## src/rtl/mod6_pkg.sv

```systemverilog
// mod6_pkg
// Shared definitions for the tick-driven modulo-6 counter controller:
//   - state_t      : controller FSM state encoding (IDLE / RUN / PAUSE)
//   - SEG_BLANK    : all segments off (active-low display)
//   - SEG_0..SEG_9 : active-low seven-segment patterns, bit 6 = g ... bit 0 = a
//   - digit_to_seg : helper mapping a 4-bit digit to its segment pattern
package mod6_pkg;

  typedef enum logic [1:0] {
    IDLE  = 2'b00,
    RUN   = 2'b01,
    PAUSE = 2'b10
  } state_t;

  localparam logic [6:0] SEG_BLANK = 7'h7F;

  // Active-low patterns, bit order {g,f,e,d,c,b,a}.
  localparam logic [6:0] SEG_0 = 7'b1000000;
  localparam logic [6:0] SEG_1 = 7'b1111001;
  localparam logic [6:0] SEG_2 = 7'b0100100;
  localparam logic [6:0] SEG_3 = 7'b0110000;
  localparam logic [6:0] SEG_4 = 7'b0011001;
  localparam logic [6:0] SEG_5 = 7'b0010010;
  localparam logic [6:0] SEG_6 = 7'b0000010;
  localparam logic [6:0] SEG_7 = 7'b1111000;
  localparam logic [6:0] SEG_8 = 7'b0000000;
  localparam logic [6:0] SEG_9 = 7'b0010000;

  function automatic logic [6:0] digit_to_seg(input logic [3:0] digit);
    logic [6:0] seg;
    case (digit)
      4'd0:    seg = SEG_0;
      4'd1:    seg = SEG_1;
      4'd2:    seg = SEG_2;
      4'd3:    seg = SEG_3;
      4'd4:    seg = SEG_4;
      4'd5:    seg = SEG_5;
      4'd6:    seg = SEG_6;
      4'd7:    seg = SEG_7;
      4'd8:    seg = SEG_8;
      4'd9:    seg = SEG_9;
      default: seg = SEG_BLANK;
    endcase
    return seg;
  endfunction

endpackage

```

## src/rtl/seg7_decoder.sv

```systemverilog
// seg7_decoder
// Purely combinational 4-bit digit to active-low seven-segment decoder.
// Digits 0-9 map to their glyphs; anything else blanks the display.
// Ports:
//   i_digit [3:0] : digit to display
//   o_seg   [6:0] : active-low segments, bit 6 = g ... bit 0 = a
module seg7_decoder
  import mod6_pkg::*;
(
  input  logic [3:0] i_digit,
  output logic [6:0] o_seg
);

  always_comb begin
    o_seg = digit_to_seg(i_digit);
  end

endmodule

```

## src/rtl/mod6_counter_ctrl.sv

```systemverilog
// mod6_counter_ctrl
// Modulo-MODULUS up/down counter advanced by a one-cycle tick enable, gated by
// a run/pause controller driven from a debounced-elsewhere pushbutton, with a
// registered seven-segment output. Everything runs on i_50MHz; i_tick is only
// an enable.
// Ports:
//   i_50MHz   : system clock
//   i_rst_n   : asynchronous active-low reset
//   i_tick    : one-cycle count enable
//   i_run_btn : asynchronous pushbutton; each press toggles run/pause
//   i_clr     : synchronous clear to IDLE / count 0
//   i_up_down : 1 = count up, 0 = count down (sampled in the tick cycle)
//   o_count   : current count, 0..MODULUS-1
//   o_wrap    : one-cycle pulse following a wrapping tick
//   o_running : high while in RUN
//   o_seg     : active-low segments of o_count, one cycle behind o_count
module mod6_counter_ctrl
  import mod6_pkg::*;
#(
  parameter int MODULUS = 6,
  parameter int WIDTH   = 3
) (
  input  logic             i_50MHz,
  input  logic             i_rst_n,
  input  logic             i_tick,
  input  logic             i_run_btn,
  input  logic             i_clr,
  input  logic             i_up_down,
  output logic [WIDTH-1:0] o_count,
  output logic             o_wrap,
  output logic             o_running,
  output logic [6:0]       o_seg
);

  localparam logic [WIDTH-1:0] MAX_CNT = WIDTH'(MODULUS - 1);

  state_t           r_state;
  logic [WIDTH-1:0] r_count;
  logic             r_wrap;
  logic             r_running;
  logic [6:0]       r_seg;
  logic             r_sync1;
  logic             r_sync2;
  logic             r_prev;

  logic             w_press;
  logic [3:0]       w_digit;
  logic [6:0]       w_seg;

  // Two-flop synchronizer plus a history flop; a press is the rising edge of
  // the synchronized button, so a held button yields exactly one press.
  always_ff @(posedge i_50MHz or negedge i_rst_n) begin
    if (!i_rst_n) begin
      r_sync1 <= 1'b0;
      r_sync2 <= 1'b0;
      r_prev  <= 1'b0;
    end else begin
      r_sync1 <= i_run_btn;
      r_sync2 <= r_sync1;
      r_prev  <= r_sync2;
    end
  end

  assign w_press = r_sync2 & ~r_prev;

  // Controller FSM with counter and registered status outputs.
  // Priority: clear, then press, then tick. A tick in the same cycle as a
  // press is still counted when the current state is RUN, because counting
  // looks at the state before the transition.
  always_ff @(posedge i_50MHz or negedge i_rst_n) begin
    if (!i_rst_n) begin
      r_state   <= IDLE;
      r_count   <= '0;
      r_wrap    <= 1'b0;
      r_running <= 1'b0;
    end else if (i_clr) begin
      r_state   <= IDLE;
      r_count   <= '0;
      r_wrap    <= 1'b0;
      r_running <= 1'b0;
    end else begin
      r_wrap <= 1'b0;

      if (r_state == RUN && i_tick) begin
        if (i_up_down) begin
          if (r_count == MAX_CNT) begin
            r_count <= '0;
            r_wrap  <= 1'b1;
          end else begin
            r_count <= r_count + 1'b1;
          end
        end else begin
          if (r_count == '0) begin
            r_count <= MAX_CNT;
            r_wrap  <= 1'b1;
          end else begin
            r_count <= r_count - 1'b1;
          end
        end
      end

      case (r_state)
        IDLE: begin
          r_count <= '0;
          if (w_press) begin
            r_state   <= RUN;
            r_running <= 1'b1;
          end
        end
        RUN: begin
          if (w_press) begin
            r_state   <= PAUSE;
            r_running <= 1'b0;
          end
        end
        PAUSE: begin
          if (w_press) begin
            r_state   <= RUN;
            r_running <= 1'b1;
          end
        end
        default: begin
          // Unreachable encoding: recover to a known-safe state.
          r_state   <= IDLE;
          r_count   <= '0;
          r_running <= 1'b0;
        end
      endcase
    end
  end

  // Widen or narrow the count onto the decoder's 4-bit digit input.
  generate
    if (WIDTH >= 4) begin : g_digit_trunc
      assign w_digit = r_count[3:0];
    end else begin : g_digit_ext
      assign w_digit = {{(4 - WIDTH){1'b0}}, r_count};
    end
  endgenerate

  seg7_decoder u_seg7_decoder (
    .i_digit (w_digit),
    .o_seg   (w_seg)
  );

  // Segments are registered from the registered count, hence one cycle late.
  always_ff @(posedge i_50MHz or negedge i_rst_n) begin
    if (!i_rst_n) begin
      r_seg <= SEG_0;
    end else begin
      r_seg <= w_seg;
    end
  end

  assign o_count   = r_count;
  assign o_wrap    = r_wrap;
  assign o_running = r_running;
  assign o_seg     = r_seg;

endmodule

```

## config.mk

```make
export PLATFORM = asap7
export DESIGN_NAME = mod6_counter_ctrl
export DESIGN_NICKNAME = d
export VERILOG_FILES = /design/src/rtl/mod6_pkg.sv /design/src/rtl/seg7_decoder.sv /design/src/rtl/mod6_counter_ctrl.sv
export SDC_FILE = /design/constraint.sdc
export NUM_CORES = 1
export LEC_CHECK = 0
export BUFFER_PORTS_ARGS = -buffer_cell BUFx2_ASAP7_75t_R
export CAP_MARGIN = 15
export CORE_MARGIN = 0.75
export CORE_UTILIZATION = 54
export CORNER = TC
export DETAILED_ROUTE_END_ITERATION = 8
export GPL_TIMING_DRIVEN = 0
export PLACE_DENSITY_LB_ADDON = 0.05
export SYNTH_ARGS = -nofsm -noshare
export SYNTH_HDL_FRONTEND = slang
export SYNTH_SLANG_ARGS = --single-unit
```

## constraint.sdc

```tcl
# times in ps, capacitances in fF
create_clock -name i_50MHz -period 272 [get_ports i_50MHz]
set_input_delay 0 -clock i_50MHz [delete_from_list [all_inputs] [get_ports i_50MHz]]
set_output_delay 0 -clock i_50MHz [all_outputs]
set_load 2 [all_outputs]
```

# After elaboration in Yosys (flattened, before gate mapping)
# Memories as Yosys holds them, arrays and structs flattened. A register that Yosys moved wholly into a read port is not among the register bits.
# Index checks and enable logic that the tools add are counted.
[op_classes]
n_addsub = 2
n_eq_ne = 6
n_mux = 19
bitwise_logic = 2
n_reduce_logical = 7
[op_table]
columns = ["operator", "count"]
rows = [
  ["two-way mux 3 bit", 6],
  ["two-way mux 1 bit", 8],
  ["two-way mux 2 bit", 3],
  ["!= test 3 x 1 -> 1 bit, second input constant", 2],
  ["one-hot mux 2 bit (2 select lines)", 1],
  ["OR reduction 2 bit", 2],
  ["adder 3 x 1 -> 3 bit, second input constant", 1],
  ["equality test 3 bit, second input constant", 1],
  ["zero test 3 bit", 1],
  ["!= test 3 bit, second input constant", 1],
  ["subtractor 3 x 1 -> 3 bit, second input constant", 1],
  ["equality test 2 x 1 -> 1 bit, second input constant", 1],
  ["equality test 2 bit, second input constant", 1],
  ["zero test 2 bit", 1],
  ["one-hot mux 1 bit (2 select lines)", 1],
  ["AND reduction 2 bit", 1],
  ["bitwise AND 1 bit", 1],
  ["logical AND 1 bit", 1],
  ["zero test 1 bit", 1],
  ["inverter 1 bit", 1],
]
[totals]
regBits = 10
mem_bits_ro = 112
output_inout_bits = 12
word_cells = 44
mem_count = 1
[memory_table]
columns = ["name", "depth", "word_bits", "read_ports", "rd_clocked_by_memory_dff", "wr", "line_no", "source"]
rows = [
  ["(name not given)", 16, 7, 1, 1, 0, "mod6_pkg.sv:31", "case (digit)"],
]

# Depth between registers and ports, before layout
# Gate-level depths: netlist of run 1.
[logic_depth]
depth_word = 6
depth_mapped = 5
mapped_depth_nobuf = 4

# Modules after synthesis
# Synthesis of run 1 repeated with hierarchy kept, for this count alone.
[hier_totals]
cells_unflattened = 91
hier_area_um2 = 12.612
[by_module_without_submodules]
columns = ["module", "instances", "cells_each", "area_per_inst_um2", "seq_area_each_um2"]
rows = [
  ["mod6_counter_ctrl", 1, 65, 10.235, 6.065],
  ["seg7_decoder", 1, 26, 2.377, 0.000],
]

# Worst setup path before layout of run 1
# OpenSTA, ideal clock, no wires.
[synth_path]
path_type = "reg2reg"
start = "register r_state[0]"
end = "register r_count[2], in the netlist o_count[2]"
setup_ps = 20.5
arrival_time_ps = 184.0
path_slack_ps = 67.5
stages_incl_launch_ff = 5
n_path_buf = 0
cell_sequence = "DFFASRHQNx1 > INVx4 > AND4x1 > OA211x2 > AO221x2"
[synth_between]
elab_chain_cells = 4
elab_cells_between_ends = 7
cone_classes = "eq/ne: 3; mux: 2; reduce/logical: 2"
[synth_rtl]
columns = ["item", "line_no", "source"]
rows = [
  ["start: declaration", "mod6_counter_ctrl.sv:37", "state_t r_state;"],
  ["start signal: assignment", "mod6_counter_ctrl.sv:72", "r_state <= IDLE;"],
  ["start signal: assignment", "mod6_counter_ctrl.sv:77", "r_state <= IDLE;"],
  ["start signal: assignment", "mod6_counter_ctrl.sv:106", "r_state <= RUN;"],
  ["equality test 2 x 1 -> 1 bit / equality test 2 bit (equally long branches)", "mod6_counter_ctrl.sv:84, mod6_counter_ctrl.sv:102", ""],
  ["OR reduction 2 bit (no line)", "n/a", ""],
  ["two-way mux 3 bit", "mod6_counter_ctrl.sv:102", "case (r_state)"],
  ["two-way mux 3 bit", "mod6_counter_ctrl.sv:76", "end else if (i_clr) begin"],
  ["end signal: assignment", "mod6_counter_ctrl.sv:90", "r_count <= r_count + 1'b1;"],
  ["end signal: assignment", "mod6_counter_ctrl.sv:97", "r_count <= r_count - 1'b1;"],
  ["end: declaration", "mod6_counter_ctrl.sv:38", "logic [WIDTH-1:0] r_count;"],
]
# Several ways; a longest one is shown, not always the timed one.
# A chain may end at the register's enable or synchronous reset.

# Worst setup path after layout of run 1
# Ends and elaborated chain as after synthesis.

==> results.md, run 1 <==
* Post-DR vias/cell at 4.99
* R2r endpoint: o_count[2]
* Clk buf depth at 2
* Synthesized area at 11.9 sq um
* CTS H-Tree Depth at 1
* Filler instances at 112
* Setup TNS at 0 ps
* Hold Worst Slack at 1.66 ps
* DRC errors left at 0
* Worst hold start: i_tick
* Die area at 38.4 sq um
* Reg2Reg Depth at 4
* Share of layout cells above drive strength 1 at 44.8%
* Wire per inst at 1.16 microns
* Final period utilization at 80.9%
* Most common cell in the synthesized netlist: DFFASRHQNx1
* Dpl hpwl at 143 microns
* TritonCTS Sinks at 16
* Hold Path Stages at 4
* Max Freq at 4540 MHz
* Hold WC Path Type: input port to flop
* Total CTS buffers at 3
* Vias at 793
* Ys flop type: DFFASRHQNx1
* CP max stage cell: DFFASRHQNx1
* CP cell instances: INVx4 -> AND4x1 -> OA211x2 -> AO221x2
* Avg Inst Size Synth at 0.151 sq um
* Cts repair resizes at 0
* Slew at the pin with the worst max-slew slack at 71.3 ps
* Aggregate global routing overflow at 0
* Area of the multi-input gates at 4.20 sq um
* All-Layer GR Usage at 6.99%
* Crit-path max FO at 6
* Crit path launch type: flop
* CTS clk-pin slew, worst paths at 28 ps
* Data arrival, critical path at 247 ps
* Final min period at 220 ps
* I/O Buffers at 17
* Core Rows at 17
* Unrepaired setup endpoints after global routing: no
* Initial Utilization at 55.8%
* Setup Crit Path Kind: flop to flop
* M3 Wirelength at 94 microns
* Hold EP: o_count[1]
* Final Wtd Congestion at 0.496
* Synth area leader: DFFASRHQNx1
* Die Span Y at 6.19 microns
* Synth top cells by count: DFFASRHQNx1 (16), INVx1 (13), AND3x1 (7)
* #FFs+latches synth at 16
* CTS tree: built
* Peak VDD IR at 2.84 mV
* Biggest cell delay along the critical path at 90 ps
* Clock Latency Late Sink at 43 ps
* Asr flop ratio synth at 100%
* Nets at 132
* CP delay by family, top: flip-flops
* Final WL at 185 microns
* Die extent in x at 6.19 microns
* Power per standard cell area at 7110 mW/mm^2
* Register area share after synthesis at 51.0%
* I/O pins at 18
* ANT cells at 0
* Top cells by area, synth: DFFASRHQNx1 (51%), AND3x1 (5.1%), INVx1 (4.8%)
* Wire length on M4 at 16 microns
* Sequential cell area at 6.07 sq um
* Critical Path Sink Type: flop
* DRT M2 WL at 63 microns
* Final ANT Viol Nets at 0
* Vias in the first global route at 744
* Clock skew at 3.17 ps
* Share of the synthesized area in the top cell type at 51.0%
* Final Setup Violations at 0
* P_leak at 13.1 nW
* Root Buffer: BUFx2
* Total of warnings raised by yosys at 1
* Final Hold Vio Count at 0
* Max Cap Viol at 0
* Core region area at 21.3 sq um
* Status: complete, no violations
* Initial DRC count at 6
* Area Growth Syn to Fin at 33.7%
* DRT Pass-1 Iters at 3
* Setup slack on the worst flop-to-flop path at 52 ps
* Crit Reg-Reg Startpoint: r_state[0]
* Distinct cells, synth at 25
* Buf+Inv Stages, Crit Path at 1
* Largest net degree at the start of global routing at 17
* Rel. slew slack at 77.7%
* Syn Inst Count at 79
* Post-CTS Repair Setup Buffers at 0
* Required time of the critical path at 299 ps
* First-pass GRT wire length at 308 microns
* Max-slew violations at 0
[kinds of logic after synthesis]
group	after synthesis	share of synthesized area [%]
AOI/OAI and AO/OA	17	15.1
xor gates and xnor gates	3	4.04
buffers and inverters	21	13.4
DFF	16	51.0
other	1	0.368
and+or+nand+nor	21	16.2
[per-layer routing]
metal | part of all wire, % | GRT usage, %
M4 | 8.6 | 2.13
M7 | 0 | 0
M5 | 5.4 | 3.92
M3 | 51 | 14.2
M6 | 0 | 0
M2 | 34 | 14.2
[sequential cells by signal, summed over array words and instances (netlist names)]
register	count
o_seg	7
r_prev	1
r_sync1	1
r_sync2	1
o_wrap	1
o_count	3
r_state	2
[timing repair]
action	4_1_cts	5_1_grt
hold buffers	9	1
endpoints found under the hold margin	22	1
setup endpoints to repair	0	0
[worst max-delay path by stage]
stage                     from    endpoint  cells after the start
floorplan           r_state[0]  o_count[2]                      4
global placement    r_state[0]  o_count[2]                      4
detailed placement  r_state[0]  o_count[2]                      4
CTS                 r_state[0]  o_count[2]                      4
global route        r_state[0]  o_count[2]                      4
finish              r_state[0]  o_count[2]                      4
[power by group]
| part | internal [W] | switching [W] |
|---|---|---|
| registers | 0.0000463 | 0.00000174 |
| clock network | 0.0000236 | 0.0000214 |
| logic | 0.00000966 | 0.0000104 |
[stage by stage]
stage / cell area [sq um] / total power (W) / cells / utilization [%] / setup WS, ps
6_report: 15.9 / 0.000113 / 159 / 74.6 / 51.9
3_5_place_dp: 14.8 / 0.0000671 / 145 / 69.4 / 58.1
3_3_place_gp: 14.8 / 0.0000667 / 145 / 69.4 / 61.2
4_1_cts: 15.8 / 0.000113 / 158 / 74.3 / 53.8
5_1_grt: 15.9 / 0.000118 / 159 / 74.6 / 46.7
2_1_floorplan: 12.6 / 0.0000614 / 94 / - / 67.5
[placed cells by master (no fill, tap or decap)]
cell         count
BUFx12f          1
OR3x1            2
BUFx6f           2
NAND2x1          1
AND4x1           2
INVx3            1
XOR2x2           1
DFFASRHQNx1     16
OR2x2            1
AND3x1           7
OA211x2          4
INVx1           13
BUFx2           30
AO21x1           6
AO221x2          1
NOR2x1           4
BUFx8            1
XNOR2x2          2
INVx2            2
INVx11           1
NAND2x2          1
AOI21x1          1
INVx4            1
AO32x1           1
OA21x2           4
AND2x2           3
TIEHIx1         16
[worst min-delay path, cell delays in order]
cell,delay (ps)
BUFx2,17
OR3x1,17
AOI21x1,10
AO32x1,19
[final cells by class]
cell class | count | area share [%]
buffer | 3 | 3.48
clock buffer | 4 | 2.47
inverter | 18 | 6.51
multi-input combinational | 41 | 26.4
sequential | 16 | 38.1
tap | 34 | 6.23
tie | 16 | 4.40
timing repair buffer | 27 | 12.4
Power figures use the tool's default switching activity.
==> inputs of run 2 (changes only) <==
--- a/config.mk
+++ b/config.mk
@@ -5,6 +5,7 @@
 export SDC_FILE = /design/constraint.sdc
 export NUM_CORES = 1
 export LEC_CHECK = 0
+export ABC_AREA = 1
 export BUFFER_PORTS_ARGS = -buffer_cell BUFx2_ASAP7_75t_R
 export CAP_MARGIN = 15
 export CORE_MARGIN = 0.75
==> constraint.sdc (replaced) <==
# times in ps, capacitances in fF
create_clock -name i_50MHz -period 206 [get_ports i_50MHz]
set_input_delay 0 -clock i_50MHz [delete_from_list [all_inputs] [get_ports i_50MHz]]
set_output_delay 0 -clock i_50MHz [all_outputs]
set_load 2 [all_outputs]
==> results.md, run 2 <==
* CTS H-Tree Depth at 1
* Aggregate global routing overflow at 0
* Top Usage Layer GRT: M3
* I/O pins at 18
* Final ANT Viol Nets at 0
* Data arrival, critical path at 224 ps
* DRT M2 WL at 56 microns
* CP cell instances: INVx3 -> NOR2x1 -> AOI21x1 -> INVx1 -> AND3x2
* Total of warnings raised by yosys at 1
* Root Buffer: BUFx2
* #FFs+latches synth at 16
* Total CTS buffers at 3
* Final Wtd Congestion at 0.521
* Max Cap Viol at 0
* Crit path launch type: flop
* Slew at the pin with the worst max-slew slack at 69.2 ps
* Synth area leader: DFFASRHQNx1
* Initial Utilization at 55.8%
* Syn Inst Count at 83
* Top cells by area, synth: DFFASRHQNx1 (50%), INVx1 (6.9%), NOR2x1 (5.1%)
* I/O Buffers at 17
* M3 Wirelength at 90 microns
* Setup slack on the worst flop-to-flop path at 8 ps
* Synth top cells by count: INVx1 (19), DFFASRHQNx1 (16), NOR2x1 (7)
* Clk buf depth at 2
* Worst hold start: i_up_down
* Required time of the critical path at 232 ps
* Placed insts at 149
* Hold EP: o_count[2]
* Crit Reg-Reg Startpoint: o_count[1]
* Largest net degree at the start of global routing at 17
* Filler instances at 122
* Rel. slew slack at 78.4%
* Hold WC Path Type: input port to flop
* Status: complete, no violations
* Commonest non-fill, non-tap cell in the layout: BUFx2
* Area of the multi-input gates at 4.55 sq um
* Core region area at 21.6 sq um
* Setup Crit Path Kind: flop to flop
* Most frequent cells in the layout: BUFx2 (30), INVx1 (19), DFFASRHQNx1 (16), TIEHIx1 (16), NOR2x1 (7)
* CP max stage cell: DFFASRHQNx1
* Die Span Y at 6.22 microns
* Hold Path Stages at 5
* Sequential Power Share at 42.3%
* First-pass GRT wire length at 274 microns
* Ys flop type: DFFASRHQNx1
* Avg Inst Size Synth at 0.145 sq um
* Final Instance Count excl. Fillers at 165
* Final Setup Violations at 0
* All-Layer GR Usage at 6.01%
* Biggest cell delay along the critical path at 87 ps
* Clock skew at 3.25 ps
* Share of the synthesized area in the top cell type at 50.4%
* Max Freq at 5050 MHz
* Register area share after synthesis at 50.4%
* Max-slew violations at 0
* Core Rows at 17
* Asr flop ratio synth at 100%
* Critical Path Sink Type: flop
* Wire length on M4 at 12 microns
* Dpl hpwl at 128 microns
* CTS tree: built
* Distinct cells, synth at 24
* Post-DR vias/cell at 4.90
* Switching power at 0.0000447 W
* Unrepaired setup endpoints after global routing: no
* R2r endpoint: o_wrap
* Area Growth Syn to Fin at 34.8%
* Wire per inst at 1.02 microns
* Final period utilization at 96.1%
* CTS clk-pin slew, worst paths at 27 ps
* Most common cell in the synthesized netlist: INVx1
* Crit-path max FO at 7
* Die area at 38.7 sq um
* Die extent in x at 6.22 microns
* Switching part of the total at 30.4%
* DRT Pass-1 Iters at 2
* Peak VDD IR at 3.68 mV
* Critical path launch point: o_count[1]
* Share of layout cells above drive strength 1 at 36.6%
* Setup TNS at 0 ps
* Synthesized area at 12.0 sq um
* Final WL at 169 microns
* ANT cells at 0
* Power per standard cell area at 9060 mW/mm^2
* Clock Power Share at 39.8%
* Final min period at 198 ps
* Vias in the first global route at 759
* Final Hold Vio Count at 0
* Nets at 138
* DRC errors left at 0
* Pint at 0.000102 W
* GR Layer Usage M3 at 12.8%
* Cts repair resizes at 0
* Reg2Reg Depth at 5
* Power share of the combinational group at 17.9%
* Initial DRC count at 17
* P_leak at 12.6 nW
* Max reg flops at 7
* TritonCTS Sinks at 16
* M2 Use GR at 11.1%
* Sequential cell area at 6.07 sq um
* Vias at 809
* GR Layer Usage M4 at 1.40%
* Clock Latency Late Sink at 43 ps
-- run 2: final cells by class --
class,instances,area share [%]
Tap cell,34,6.12
Multi-Input combinational cell,41,28.1
Clock buffer,4,2.43
Inverter,23,7.01
Tie cell,16,4.32
Buffer,2,1.44
Timing Repair Buffer,29,13.2
Sequential cell,16,37.4
-- run 2: per-stage QoR --
step | power, W | instance area [sq um] | utilization (%) | hold WS, ps | worst slack, ps
6_report | 0.000147 | 16.2 | 75.2 | 1.84 | 8.00
3_5_place_dp | 0.0000858 | 14.9 | 69.2 | 6.11 | 11.0
4_1_cts | 0.000146 | 16.0 | 74.4 | 1.28 | 7.53
3_3_place_gp | 0.0000854 | 14.9 | 69.2 | 5.39 | 11.8
5_1_grt | 0.000152 | 16.2 | 75.2 | 2.40 | 0.634
2_1_floorplan | 0.0000791 | 12.7 | - | -26.7 | 19.5
-- run 2: what timing repair did --
action	in CTS	in global routing
endpoints found under the hold margin	22	0
setup buffers	0	2
hold buffers	10	0
setup endpoints to repair	0	2
-- run 2: kinds of logic after synthesis --
| logic type | Yosys count | share of synthesized area (%) |
|---|---|---|
| AOI/OAI and AO/OA | 18 | 16.2 |
| xor gates and xnor gates | 2 | 2.79 |
| buffers and inverters | 25 | 11.4 |
| DFF | 16 | 50.4 |
| other | 1 | 0.364 |
| and+or+nand+nor | 21 | 18.8 |
-- run 2: worst max path at each step --
stage,to,slack (ps),cells after the start
floorplan,o_wrap,20,5
global placement,o_count[1],12,5
detailed placement,o_count[1],11,5
CTS,o_count[1],8,5
global route,o_wrap,0.6,5
finish,o_wrap,8,5
-- run 2: power by group through the flow --
stage | registers, W | clock network, W | logic, W
after global placement | 0.0000646 | 0 | 0.0000209
after CTS | 0.0000627 | 0.0000593 | 0.0000243
final | 0.0000621 | 0.0000585 | 0.0000262
after floorplan | 0.0000644 | 0 | 0.0000147
after global routing | 0.0000623 | 0.0000622 | 0.0000279
after detailed placement | 0.0000646 | 0 | 0.0000213
-- run 2: worst max-delay path, delay by kind of cell, from the launching register on --
kind / cells / cell delay, ps
AO/OA/AOI/OAI: 1 / 14
buffers and inverters: 2 / 36
flip-flops: 1 / 87
AND/OR/NAND/NOR: 2 / 43
-- run 2: routing by layer --
metal / share of wire (%) / vias to the layer above
M1: - / 327
M7: 0 / -
M5: 5.3 / 0
M3: 53 / 34
M6: 0 / 0
M4: 7.1 / 9
M2: 33 / 439
